$ cat src/rtl/cpu_pkg.sv
// rtl/cpu_pkg.sv - shared types and constants for the fetch sequencer
package cpu_pkg;

    localparam int INSTR_W = 16;

    typedef enum logic [1:0] {
        S_FETCH = 2'd0,
        S_EX0   = 2'd1,
        S_EX1   = 2'd2,
        S_ERR   = 2'd3
    } state_e;

    localparam logic [1:0] PS_HOLD = 2'b00;
    localparam logic [1:0] PS_INC  = 2'b01;
    localparam logic [1:0] PS_JMP  = 2'b10;
    localparam logic [1:0] PS_BR   = 2'b11;

endpackage

$ cat src/rtl/cpu_pc_next.sv
// rtl/cpu_pc_next.sv - combinational next-PC selection from the decoder PS code
module cpu_pc_next
    import cpu_pkg::*;
#(
    parameter int PC_WIDTH = 16
) (
    input  logic [PC_WIDTH-1:0] pc_i,
    input  logic [1:0]          ps_i,
    input  logic [PC_WIDTH-1:0] jump_addr_i,
    input  logic [7:0]          br_offset_i,
    output logic [PC_WIDTH-1:0] pc_next_o
);

    logic [PC_WIDTH-1:0] offset_ext;

    // Sized cast of a signed value sign-extends; sums wrap silently at PC_WIDTH.
    assign offset_ext = PC_WIDTH'($signed(br_offset_i));

    always_comb begin
        pc_next_o = pc_i;
        case (ps_i)
            PS_HOLD: pc_next_o = pc_i;
            PS_INC:  pc_next_o = pc_i + PC_WIDTH'(1);
            PS_JMP:  pc_next_o = jump_addr_i;
            PS_BR:   pc_next_o = pc_i + offset_ext;
            default: pc_next_o = pc_i;
        endcase
    end

endmodule

$ cat src/rtl/cpu_fetch_sequencer.sv
// rtl/cpu_fetch_sequencer.sv - PC/IR owner: fetch handshake, execute phases, fetch timeout
module cpu_fetch_sequencer
    import cpu_pkg::*;
#(
    parameter int                PC_WIDTH      = 16,
    parameter logic [PC_WIDTH-1:0] RESET_PC    = '0,
    parameter int                FETCH_TIMEOUT = 255
) (
    input  logic                clk,
    input  logic                rst_n,
    input  logic [1:0]          PS,
    input  logic                IR_L,
    input  logic                NS,
    input  logic [PC_WIDTH-1:0] jump_addr,
    input  logic [7:0]          br_offset,
    input  logic [INSTR_W-1:0]  imem_data,
    input  logic                imem_ack,
    output logic                imem_req,
    output logic [PC_WIDTH-1:0] imem_addr,
    output logic [PC_WIDTH-1:0] PC,
    output logic [INSTR_W-1:0]  IR,
    output logic                State,
    output logic                fetch_err
);

    localparam int CNT_W = $clog2(FETCH_TIMEOUT + 1);
    localparam logic [CNT_W-1:0] WAIT_LAST = CNT_W'(FETCH_TIMEOUT - 1);

    state_e              state_q, state_d;
    logic [PC_WIDTH-1:0] pc_q, pc_d;
    logic [INSTR_W-1:0]  ir_q, ir_d;
    logic [CNT_W-1:0]    wait_q, wait_d;
    logic                err_q, err_d;
    logic                req_c;
    logic [PC_WIDTH-1:0] pc_sel;

    cpu_pc_next #(.PC_WIDTH(PC_WIDTH)) u_pc_next (
        .pc_i        (pc_q),
        .ps_i        (PS),
        .jump_addr_i (jump_addr),
        .br_offset_i (br_offset),
        .pc_next_o   (pc_sel)
    );

    always_ff @(posedge clk or negedge rst_n) begin
        if (!rst_n) begin
            state_q <= S_FETCH;
            pc_q    <= RESET_PC;
            ir_q    <= '0;
            wait_q  <= '0;
            err_q   <= 1'b0;
        end else begin
            state_q <= state_d;
            pc_q    <= pc_d;
            ir_q    <= ir_d;
            wait_q  <= wait_d;
            err_q   <= err_d;
        end
    end

    always_comb begin
        state_d = state_q;
        pc_d    = pc_q;
        ir_d    = ir_q;
        wait_d  = wait_q;
        err_d   = err_q;
        req_c   = 1'b0;
        case (state_q)
            S_FETCH: begin
                req_c = 1'b1;
                if (imem_ack) begin
                    ir_d    = imem_data;
                    pc_d    = pc_q + PC_WIDTH'(1);
                    wait_d  = '0;
                    state_d = S_EX0;
                end else if (wait_q == WAIT_LAST) begin
                    err_d   = 1'b1;
                    state_d = S_ERR;
                end else begin
                    wait_d = wait_q + CNT_W'(1);
                end
            end
            // NS takes priority: PS/IR_L are meaningless until the second cycle.
            S_EX0: begin
                if (NS) begin
                    state_d = S_EX1;
                end else if (IR_L) begin
                    pc_d    = pc_sel;
                    state_d = S_FETCH;
                end
            end
            S_EX1: begin
                if (IR_L) begin
                    pc_d    = pc_sel;
                    state_d = S_FETCH;
                end
            end
            S_ERR: begin
                err_d = 1'b1;
            end
            default: state_d = S_FETCH;
        endcase
    end

    assign imem_req  = req_c & rst_n;
    assign imem_addr = pc_q;
    assign PC        = pc_q;
    assign IR        = ir_q;
    assign State     = (state_q == S_EX1);
    assign fetch_err = err_q;

endmodule

$ cat config.mk
export PLATFORM = ihp-sg13g2
export DESIGN_NAME = cpu_fetch_sequencer
export DESIGN_NICKNAME = d
export VERILOG_FILES = /design/src/rtl/cpu_pkg.sv /design/src/rtl/cpu_pc_next.sv /design/src/rtl/cpu_fetch_sequencer.sv
export SDC_FILE = /design/constraint.sdc
export NUM_CORES = 1
export LEC_CHECK = 0
export BUFFER_PORTS_ARGS = -buffer_cell sg13g2_buf_2
export CORE_MARGIN = 20
export CORE_UTILIZATION = 55
export DETAILED_ROUTE_END_ITERATION = 6
export HOLD_SLACK_MARGIN = 0.08
export PLACE_DENSITY_LB_ADDON = 0.12
export SLEW_MARGIN = 10
export SYNTH_ARGS = -nofsm -noshare
export SYNTH_HDL_FRONTEND = slang
export SYNTH_SLANG_ARGS = --single-unit
$ cat constraint.sdc
create_clock -name clk -period 2.5 [get_ports clk]
set_input_delay 0.375 -clock clk [delete_from_list [all_inputs] [get_ports clk]]
set_output_delay 0.375 -clock clk [all_outputs]
set_load 0.01 [all_outputs]
Word level (Yosys, flattened, before mapping):

Index checks and enable logic that the tools add are counted.

* $add $sub $neg: 3
* eq/ne operators: 13
* muxes and demuxes: 16
* bitwise gates (word level): 1
* reduce and logical (&&, ||, !) cells: 9

Operators by type and width (count)
* $pmux 16 s4: 1
* $mux 16: 3
* $pmux 16 s3: 1
* $add 16x1->16 const B: 1
* $add 16x16->16: 1
* $mux 8: 2
* $ne 2x2->1 const B: 5
* $add 8x1->8 const B: 1
* $eq 2x2->1 const B: 4
* $eq 8x8->1 const B: 1
* $mux 2: 4
* $pmux 2 s3: 1
* $reduce_and 2->1: 3
* $reduce_and 3->1: 2
* $eq 2x1->1 const B: 2
* $logic_not 2->1: 2
* $mux 1: 3
* $ne 3x3->1 const B: 1
* $reduce_bool 3->1: 1
* $pmux 1 s2: 1
* $reduce_bool 2->1: 1
* $and 1x1->1: 1

* register bits after elaboration: 43
* input bits: 47
* word-level logic and storage cells: 47

Depth between registers and ports, before layout:

Gate-level depths: netlist of the first run.

* depth in word-level cells: 5
* gate-level depth with buffers: 9
* gate-level depth less buffers: 6

Cells and area by module:

From an unflattened synthesis of the first run, not the netlist that was laid out.

* cell total of the unflattened synthesis: 509
* area total of the unflattened synthesis: 6854.2 um^2

Modules (own cells, without submodules)
* cpu_fetch_sequencer: instances 1, cells each 266, area each 4428.5 um^2, sequential area each 2106.5 um^2
* cpu_pc_next: instances 1, cells each 243, area each 2425.7 um^2, sequential area each 0.0 um^2

Worst setup path before layout of the first run:

No wires, ideal clock.

* kind: input port to flip-flop
* start: input port br_offset[4]
* end: register pc_q[13], in the netlist PC[13]
* setup time: 0.126 ns
* arrival time: 1.393 ns
* data required time: 2.374 ns
* slack: 0.981 ns
* stages on the path: 9
* path buffers: 3
* cell sequence: buf_4 -> a21oi_1 -> a22oi_1 -> buf_8 -> or3_2 -> buf_8 -> a221oi_1 -> mux2_1 -> nor3_2

* word-level cells in the longest chain between the ends: 5

RTL lines
* start, declared: RTL line cpu_fetch_sequencer.sv:15 `input logic [7:0] br_offset,`
* $add 16x16->16 *: RTL line cpu_pc_next.sv:25 `PS_BR: pc_next_o = pc_i + offset_ext;`
* $pmux 16 s4 *: RTL line cpu_pc_next.sv:21 `case (ps_i)`
* $mux 16 *: RTL line cpu_fetch_sequencer.sv:87, cpu_fetch_sequencer.sv:93
* $mux 16: RTL line cpu_fetch_sequencer.sv:85 `if (NS) begin`
* $pmux 16 s3 *: RTL line cpu_fetch_sequencer.sv:68 `case (state_q)`
* end signal, assigned: RTL line cpu_fetch_sequencer.sv:54 `pc_q <= pc_d;`
* end, declared: RTL line cpu_fetch_sequencer.sv:30 `logic [PC_WIDTH-1:0] pc_q, pc_d;`

Every way passes the cells marked *; elsewhere a longest branch is shown, timed or not. The select of a mux whose other input is x is not followed.
A chain may end at the register's enable or synchronous reset.

Worst setup path in the final report of the first run:

* start: register pc_q[2], in the netlist PC[2]
* end: register pc_q[12], in the netlist PC[12]

* word-level cells in the longest chain between the ends: 5

RTL lines (RTL line)
* $add 16x16->16 or $add 16x1->16 (tied branches): cpu_pc_next.sv:25, cpu_pc_next.sv:23, cpu_fetch_sequencer.sv:73
* $pmux 16 s4: cpu_pc_next.sv:21
* $mux 16: cpu_fetch_sequencer.sv:87, cpu_fetch_sequencer.sv:93
* $mux 16: cpu_fetch_sequencer.sv:85
* $pmux 16 s3 *: cpu_fetch_sequencer.sv:68

Marked as above.

==> run_results.csv, run 1 <==
group,metric,value,unit
critical_path,crit_family,"simple AND/OR/NAND/NOR gates",
floorplanning,rows,27,
sta,drv_slew,0,
cells_and_area,area_growth,9.760,%
floorplanning,coreArea,10920,µm²
global_routing,antenna_found_initial,0,
critical_path,critPathMaxStageDelay,0.24,ns
global_routing,grt.overflow.total,0,
power,leakage,278.8,nW
clocking,cts_resized,0,
clocking,cts_tree,"done",
clocking,clock-sinks,43,
sta,worstMarginPinSlew,0.3936,ns
worst_hold_path,hold_path_class,"flop to flop",
critical_path,reg2reg_from,"PC[2]",
critical_path,crit_slowest_cell,"dfrbpq_1",
cells_and_area,postLayoutCoreUtil,63.69,%
cells_and_area,diodes,0,
floorplanning,start_util,58.03,%
global_routing,grt_max_degree,9,
floorplanning,pin_count,98,
place,hpwlAfterDp,11250,µm
detailed_routing,drc,0,
critical_path,required,2.60,ns
critical_path,crit_chain,"buf_1 -> nor2_1 -> nor4_2 -> or3_2 -> buf_1 -> and4_2 -> mux2_1 -> a221oi_1",
sta,holdWs,0.2894,ns
yosys,yosys_warnings,1,
clocking,root_buffer,"buf_4",
yosys,synthCells,433,
global_routing,grt_usage,8.637,%
detailed_routing,vias_per_cell,6.465,
yosys,ys_seq_area_share,33.23,%
global_routing,grt_first_pass_wirelength,21610,µm
power,powerDensity,473.0,nW/µm²
sta,slew_headroom,84.30,%
detailed_routing,initialDrtViolationCount,220,
power,max-vdd-ir-drop,5003,µV
critical_path,reg2reg_slack,0.72,ns
sta,finalCritPeriodShare,71.08,%
sta,rsz0062_at_grt,"no",
global_routing,grt_pass1_vias,3391,
clocking,cts.path.max_buffers,2,
floorplanning,die_area,21720,µm²
detailed_routing,wl_per_cell,26.19,µm
detailed_routing,vias,3420,
sta,period_minus_slack,1.777,ns
yosys,syn_avg_cell_area,14.64,µm²
critical_path,timing.rr.end,"PC[12]",
worst_hold_path,holdCritStartpoint,"fetch_err",
critical_path,cp_num_buf_inv,2,
cells_and_area,nNetsFinal,573,
flow_run,max_cap_violations,0,
floorplanning,taps,0,
sta,setup_viol,0,
outcome,status,"complete, no violations",
detailed_routing,drtPass1Iterations,4,
sta,hold_viol,0,
clocking,path_clk_slew,0.05,ns
place,gp_congestion,0.5422,
yosys,syn_nets,480,
cells_and_area,most-common-layout-cells,"buf_2, dfrbpq_1, buf_1, o21ai_1, nor2_1",
yosys,netlist_area,6340,µm²
cells_and_area,final_common_cell,"buf_2",
floorplanning,fp.dieW,147.4,µm
worst_hold_path,min_path_cells,1,
sta,fmax,562.8,MHz
critical_path,cp-end-kind,"flop",
critical_path,reg2reg_depth,8,
clocking,htreeDepth,3,
clocking,numCtsBuffers,9,
critical_path,crit_type,"flop to flop",
critical_path,crit_top_cell,"buf_1",
clocking,cts_hold_buffers,0,
place,io_buffers,97,
yosys,synth-seq-cells,43,
detailed_routing,ant_nets,0,
worst_hold_path,min_to,"fetch_err",
critical_path,crit_path_start_kind,"flop",
clocking,cts_setup_buffers,0,
sta,worst_clock_skew,0.004124,ns
detailed_routing,routed_wirelength,13860,µm
critical_path,worstPathArrival,1.87,ns
critical_path,path_max_fanout,8,
yosys,ys_types,39,
sta,fanout_violations,0,
sta,setup_tns,0,ns
cells_and_area,drive_gt1_share,22.31,%
floorplanning,fp.dieH,147.4,µm
clocking,clk_latency,0.23,ns
## cell type report
class / instances / area (µm²)
Clock inverter: 5 / 27.22
Clock buffer: 9 / 130.6
Timing Repair Buffer: 140 / 1192
Inverter: 14 / 76.20
Fill cell: 587 / 3966
Sequential cell: 43 / 2107
Multi-Input combinational cell: 318 / 3426
## cells by family (layout without fill, tap and decap cells)
kind of cell	count (synthesis)	count (layout)	share of synthesized area (%)
XOR/XNOR	16	16	3.664
buffers and inverters	72	168	12.74
AO/OA/AOI/OAI	88	88	14.56
AND/OR/NAND/NOR	189	189	28.65
flip-flops	43	43	33.23
multiplexers	25	25	7.156
## per-layer routing
metal	up-vias	wire length [µm]	global-route usage (%)
Metal1	1756	-	-
Metal2	1564	7007	22.19
Metal3	100	6338	13.43
Metal4	0	511	0
Metal5	-	0	0
## sequential cells by signal, summed over array words and instances (netlist names)
signal	flops
IR	16
PC	16
fetch_err	1
state_q	2
wait_q	8
## worst max-delay path by stage
stage                       from      to  slack [ns]  cells past startpoint
global route               PC[2]  PC[12]        0.57                      8
global placement    br_offset[1]  PC[12]        0.65                      8
floorplan           br_offset[4]  PC[13]        0.98                      9
detailed placement  br_offset[4]  PC[12]        0.63                      8
finish                     PC[2]  PC[12]        0.72                      8
CTS                        PC[2]  PC[12]        0.70                      8
## Yosys cell counts
library cell	number	area (µm²)
nor3_1	23	208.7
a21oi_1	22	199.6
a21oi_2	1	14.52
a22oi_1	13	141.0
nand2b_2	1	14.52
nor2_1	32	232.2
o21ai_1	33	299.4
inv_1	14	76.20
buf_2	12	108.9
nand2b_1	9	81.65
buf_4	12	174.2
nor4_1	13	141.5
nand3b_1	2	25.40
nand4_1	10	108.9
or4_1	1	14.52
or3_1	3	38.10
and2_1	12	108.9
nand2_1	25	181.4
buf_16	1	45.36
nor2b_1	5	45.36
mux2_1	25	453.6
nand2_2	1	10.89
and4_2	1	16.33
dfrbpq_1	43	2107
nand3_1	18	163.3
and4_1	8	116.1
a21o_1	4	50.80
or3_2	1	14.52
nor2_2	2	21.77
buf_8	10	235.9
a221oi_1	15	217.7
nor4_2	2	43.55
and3_1	7	88.91
or2_1	10	90.72
or4_2	1	16.33
buf_1	23	166.9
xor2_1	9	130.6
xnor2_1	7	101.6
nor3_2	2	32.66
## power breakdown
part	switching [mW]	total, mW	internal [mW]
registers	0.164	1.49	1.33
clock network	0.161	0.299	0.138
logic	0.852	1.50	0.649
## worst register-to-register path, stage delays in order (launching register included)
cell	delay [ns]
dfrbpq_1	0.24
buf_1	0.19
nor2_1	0.10
nor4_2	0.23
or3_2	0.19
buf_1	0.17
and4_2	0.24
mux2_1	0.17
a221oi_1	0.13
## metrics by stage
step / cells / setup WS [ns] / area (µm²) / power (mW)
CTS: 529 / 0.7019 / 6958 / 3.308
finish: 529 / 0.7231 / 6958 / 3.291
floorplan: 433 / 0.9812 / 6340 / 2.690
global placement: 515 / 0.6505 / 6800 / 2.977
global route: 529 / 0.5743 / 6958 / 3.504
detailed placement: 515 / 0.6272 / 6800 / 3.004
Note: power is estimated with default switching activity, not from simulation.
==> run 2, diff against run 1 <==
--- a/config.mk
+++ b/config.mk
@@ -7,7 +7,7 @@
 export LEC_CHECK = 0
 export BUFFER_PORTS_ARGS = -buffer_cell sg13g2_buf_2
 export CORE_MARGIN = 20
-export CORE_UTILIZATION = 55
+export CORE_UTILIZATION = 50
 export DETAILED_ROUTE_END_ITERATION = 6
 export HOLD_SLACK_MARGIN = 0.08
 export PLACE_DENSITY_LB_ADDON = 0.12
==> constraint.sdc (replaced) <==
create_clock -name clk -period 1.5 [get_ports clk]
set_input_delay 0.225 -clock clk [delete_from_list [all_inputs] [get_ports clk]]
set_output_delay 0.225 -clock clk [all_outputs]
set_load 0.01 [all_outputs]
==> run 2 against run 1 <==
Compared with the run above:
- register-to-register slack got worse by 0.64 ns
- global-route usage is 0.42 points lower
- sequential cell count did not move
- clock skew increased by 0.0028 ns
- setup slack worse by 0.64 ns
- routed wire length rose by 4.2%
==> run_results.csv, run 2 (synthesis results as in run 1) <==
group,metric,value,unit
floorplanning,fp.dieW,152.6,µm
sta,hold_viol,0,
detailed_routing,vias_per_cell,6.332,
clocking,root_buffer,"buf_4",
cells_and_area,final_common_cell,"buf_2",
worst_hold_path,hold_path_class,"input pin to flop",
floorplanning,coreArea,12310,µm²
detailed_routing,vias,3489,
critical_path,crit_path_start_kind,"flop",
critical_path,reg2reg_slack,0.09,ns
critical_path,crit_start,"PC[1]",
clocking,htreeDepth,3,
place,hpwlAfterDp,11720,µm
clocking,clk_latency,0.23,ns
critical_path,reg2reg_from,"PC[1]",
critical_path,worstPathArrival,1.51,ns
power,leakage,349.9,nW
global_routing,grt_usage,8.220,%
worst_hold_path,min_to,"IR[8]",
sta,setup_tns,0,ns
place,dpl_worst_slack,0.03114,ns
place,io_buffers,97,
worst_hold_path,holdCritStartpoint,"imem_data[8]",
detailed_routing,initialDrtViolationCount,228,
place,gp_congestion,0.5307,
floorplanning,fp.dieH,152.6,µm
critical_path,cp-end-kind,"flop",
critical_path,reg2reg_depth,6,
clocking,numCtsBuffers,9,
critical_path,path_max_fanout,8,
sta,fanout_violations,0,
detailed_routing,drc,0,
sta,worstMarginPinSlew,0.2776,ns
clocking,cts.path.max_buffers,2,
sta,drv_slew,0,
power,powerDensity,790.3,nW/µm²
cells_and_area,drive_gt1_share,24.50,%
global_routing,antenna_found_initial,0,
detailed_routing,drtPass1Iterations,4,
sta,worst_clock_skew,0.006918,ns
cells_and_area,area_growth,13.62,%
sta,slew_headroom,88.93,%
global_routing,grt_max_degree,9,
global_routing,grt.overflow.total,0,
floorplanning,start_util,51.49,%
global_routing,grt_pass1_vias,3443,
critical_path,crit_type,"flop to flop",
sta,finalCritPeriodShare,94.17,%
detailed_routing,wl_per_cell,26.20,µm
sta,period_minus_slack,1.413,ns
floorplanning,die_area,23290,µm²
global_routing,grt_first_pass_wirelength,22260,µm
sta,rsz0062_at_grt,"no",
clocking,cts_hold_buffers,0,
sta,setup_viol,0,
flow_run,max_cap_violations,0,
cells_and_area,nFillCells,719,
detailed_routing,ant_nets,0,
outcome,status,"complete, no violations",
cells_and_area,diodes,0,
power,max-vdd-ir-drop,10630,µV
power,intPower,3.673,mW
power,switching_share,35.48,%
cells_and_area,nNetsFinal,595,
clocking,path_clk_slew,0.05,ns
cells_and_area,most-common-layout-cells,"buf_2, buf_1, dfrbpq_1, o21ai_1, nor2_1",
critical_path,timing.rr.end,"PC[12]",
floorplanning,rows,29,
worst_hold_path,min_path_cells,2,
floorplanning,taps,0,
detailed_routing,routed_wirelength,14440,µm
power,seq_power_share,44.2,%
power,power.share.combinational,47.0,%
sta,fmax,707.9,MHz
clocking,clock-sinks,43,
floorplanning,pin_count,98,
power,pwr-share-clk,8.8,%
critical_path,required,1.59,ns
power,switchingPower,2.020,mW
clocking,cts_tree,"done",
sta,setup_ws,0.08746,ns
==> run 2: changes by cell type in the layout (fill, tap and decap cells not counted), sizes merged <==
cell,previous run,this run
buf,149,171
==> run 2: final cells by class <==
class,count,area [µm²],area share [%]
Clock buffer,9,130.6,1.814
Multi-Input combinational cell,318,3427,47.58
Clock inverter,5,27.22,0.3778
Sequential cell,43,2112,29.32
Inverter,14,76.20,1.058
Timing Repair Buffer,162,1430,19.85
==> run 2: stage by stage <==
| stage | util [%] | instance area (µm²) | total power, mW | std cells | hold slack (ns) |
|---|---|---|---|---|---|
| after floorplan | - | 6340 | 4.483 | 433 | 0.2723 |
| after global routing | 58.50 | 7203 | 6.075 | 551 | 0.1615 |
| after detailed placement | 56.81 | 6995 | 5.169 | 531 | 0.2759 |
| final | 58.50 | 7203 | 5.693 | 551 | 0.1804 |
| after CTS | 58.09 | 7152 | 5.681 | 545 | 0.1706 |
| after global placement | 56.81 | 6995 | 5.123 | 531 | 0.2720 |
==> run 2: power groups by stage <==
stage	logic [mW]	registers, mW	clock network [mW]
finish	2.68	2.52	0.501
global route	2.94	2.57	0.560
CTS	2.65	2.51	0.515
detailed placement	2.64	2.53	0
global placement	2.61	2.51	0
floorplan	1.97	2.51	0
==> run 2: timing repair <==
action | in CTS | in global routing
setup endpoints to repair | 0 | 9
gates resized for setup | 0 | 4
setup buffers | 0 | 6
==> run 2: worst max path at each step <==
stage	slack, ns	end	cells after the start
2_1_floorplan	0.09	PC[12]	7
4_1_cts	0.009	PC[12]	6
3_3_place_gp	0.06	PC[12]	7
6_report	0.09	PC[12]	6
3_5_place_dp	0.03	PC[12]	7
5_1_grt	0.001	PC[13]	7
==> run 2: critical path, cell delays in order, from the launching register on <==
cell      delay [ns]
dfrbpq_2        0.24
a22oi_1         0.12
nor4_2          0.20
or3_2           0.19
and4_2          0.22
mux2_1          0.17
a221oi_1        0.13
==> run 2: layer usage <==
metal	share of wire (%)	global-route usage (%)	wire (µm)
Metal5	0	0	0
Metal2	52	20.53	7448
Metal4	3.4	0.1174	491
Metal3	45	13.14	6496
==> run 3, diff against run 2 <==
--- a/config.mk
+++ b/config.mk
@@ -7,7 +7,9 @@
 export LEC_CHECK = 0
 export BUFFER_PORTS_ARGS = -buffer_cell sg13g2_buf_2
 export CORE_MARGIN = 20
-export CORE_UTILIZATION = 50
+export CORE_UTILIZATION = 55
+export CTS_BUF_LIST = sg13g2_buf_4 sg13g2_buf_8 sg13g2_buf_16
+export CTS_CLUSTER_SIZE = 5
 export DETAILED_ROUTE_END_ITERATION = 6
 export HOLD_SLACK_MARGIN = 0.08
 export PLACE_DENSITY_LB_ADDON = 0.12
==> constraint.sdc (replaced) <==
create_clock -name clk -period 1.7 [get_ports clk]
set_input_delay 0.255 -clock clk [delete_from_list [all_inputs] [get_ports clk]]
set_output_delay 0.255 -clock clk [all_outputs]
set_load 0.01 [all_outputs]
==> run 3 against run 2 <==
Compared with the run above:
- sequential share of layout area increased by 0.34 points
- cell count fell by 1.8%
- register-to-register slack better by 0.10 ns
- power fell by 13%
- first-iteration DRC count shrank 8.8%
- sequential cell count did not move
- non-clock buffer count is 10 lower
- routed wire length is 1.2% lower
- critical path type unchanged
==> run_results.csv, run 3 (synthesis results as in run 1) <==
group,metric,value,unit
outcome,status,"complete, no violations",
place,io_buffers,97,
critical_path,path_depth,9,
clocking,clock-sinks,43,
sta,drv_slew,0,
cells_and_area,final_common_cell,"buf_2",
critical_path,worstPathArrival,1.60,ns
floorplanning,coreArea,10920,µm²
floorplanning,fp.dieW,147.4,µm
place,hpwlAfterDp,11630,µm
critical_path,crit_slowest_cell,"dfrbpq_1",
clocking,cts_tree,"done",
critical_path,endpoint,"PC[12]",
critical_path,cp_num_buf_inv,4,
sta,slew_headroom,82.88,%
critical_path,reg2reg_from,"PC[6]",
clocking,htreeDepth,3,
clocking,cts_setup_buffers,0,
cells_and_area,instances_no_fill,541,
cells_and_area,most-common-layout-cells,"buf_2, buf_1, dfrbpq_1, o21ai_1, nor2_1",
critical_path,crit_family,"buffers and inverters",
critical_path,required,1.79,ns
place,placed_cell_area,6946,µm²
cells_and_area,final_area,7103,µm²
critical_path,reg2reg_slack,0.19,ns
flow_run,max_cap_violations,0,
floorplanning,fp.dieH,147.4,µm
detailed_routing,routed_wirelength,14270,µm
floorplanning,rows,27,
global_routing,grt_usage,8.859,%
detailed_routing,drtPass1Iterations,5,
global_routing,grt.overflow.total,0,
detailed_routing,drc,0,
detailed_routing,vias,3479,
critical_path,crit_type,"flop to flop",
critical_path,crit_chain,"buf_1 -> nor2_1 -> a221oi_1 -> buf_8 -> buf_1 -> buf_1 -> a21oi_2 -> mux2_1 -> a221oi_1",
cells_and_area,area_growth,12.05,%
sta,setup_viol,0,
critical_path,crit_start,"PC[6]",
sta,fmax,662.3,MHz
detailed_routing,ant_nets,0,
detailed_routing,initialDrtViolationCount,208,
detailed_routing,vias_per_cell,6.431,
cells_and_area,nNetsFinal,585,
clocking,path_clk_slew,0.04,ns
detailed_routing,drt-metal2-wl,7233,µm
floorplanning,die_area,21720,µm²
floorplanning,start_util,58.03,%
cells_and_area,diodes,0,
sta,fanout_violations,0,
power,leakage,271.1,nW
floorplanning,pin_count,98,
sta,setup_tns,0,ns
clocking,clk_latency,0.23,ns
detailed_routing,dr_wl_metal4,816,µm
global_routing,grt_pass1_vias,3442,
sta,worst_clock_skew,0.005550,ns
place,placed_cells,527,
sta,setup_ws,0.1900,ns
critical_path,critPathMaxStageDelay,0.24,ns
global_routing,grt_first_pass_wirelength,22220,µm
clocking,root_buffer,"buf_4",
sta,rsz0062_at_grt,"no",
worst_hold_path,hold_path_class,"input pin to flop",
sta,period_minus_slack,1.510,ns
power,p_total,4.961,mW
power,powerDensity,698.5,nW/µm²
power,max-vdd-ir-drop,7376,µV
clocking,numCtsBuffers,9,
clocking,cts_hold_buffers,0,
cells_and_area,drive_gt1_share,23.29,%
critical_path,cp-end-kind,"flop",
critical_path,reg2reg_depth,9,
place,gp_congestion,0.5424,
detailed_routing,metal3_length,6184,µm
clocking,cts.path.max_buffers,2,
global_routing,grt_max_degree,9,
critical_path,path_max_fanout,8,
sta,worstMarginPinSlew,0.4294,ns
clocking,cts_resized,0,
sta,finalCritPeriodShare,88.82,%
sta,hold_viol,0,
critical_path,crit_path_start_kind,"flop",
cells_and_area,nFillCells,592,
place,dpl_worst_slack,0.1253,ns
floorplanning,taps,0,
global_routing,antenna_found_initial,0,
critical_path,crit_top_cell,"buf_1",
critical_path,timing.rr.end,"PC[12]",
detailed_routing,wl_per_cell,26.38,µm
## run 3: report_power, final
part / switching (mW) / internal (mW) / total [mW]
sequential: 0.271 / 1.95 / 2.22
combinational: 1.27 / 1.03 / 2.31
clock: 0.229 / 0.203 / 0.433
total: 1.77 / 3.19 / 4.96
## run 3: worst reg2reg max path, delay by kind of cell (launching register included)
kind / cells / stage delay, ns
AND/OR/NAND/NOR: 1 / 0.06
buffers and inverters: 4 / 0.55
multiplexers: 1 / 0.13
AO/OA/AOI/OAI: 3 / 0.37
flip-flops: 1 / 0.24
## run 3: layout make-up
cell class / instances / area (µm²) / area share [%]
clock buffer: 9 / 130.6 / 1.839
clock inverter: 5 / 27.22 / 0.3831
inverter: 14 / 76.20 / 1.073
multi-input combinational: 318 / 3426 / 48.22
sequential: 43 / 2107 / 29.66
timing repair buffer: 152 / 1337 / 18.82
## run 3: worst min path at each step
stage	endpoint	startpoint	cells past startpoint	slack [ns]
after floorplan	wait_q[3]	wait_q[3]	2	0.27
after global placement	fetch_err	fetch_err	1	0.28
after CTS	IR[12]	imem_data[12]	2	0.20
after detailed placement	fetch_err	fetch_err	1	0.28
final	IR[12]	imem_data[12]	2	0.22
after global routing	IR[12]	imem_data[12]	2	0.19
## run 3: metal layers
| layer | global-route usage [%] | vias to the layer above | part of all wire [%] |
|---|---|---|---|
| Metal3 | 13.72 | 134 | 43 |
| Metal4 | 0.2996 | 6 | 5.7 |
| Metal1 | - | 1774 | - |
| Metal2 | 22.53 | 1565 | 51 |
| Metal5 | 0 | - | 0.25 |
## run 3: stage by stage
step / hold slack (ns) / utilization [%]
2_1_floorplan: 0.2723 / -
5_1_grt: 0.1889 / 65.02
4_1_cts: 0.2026 / 65.02
3_3_place_gp: 0.2810 / 63.58
6_report: 0.2183 / 65.02
3_5_place_dp: 0.2820 / 63.58
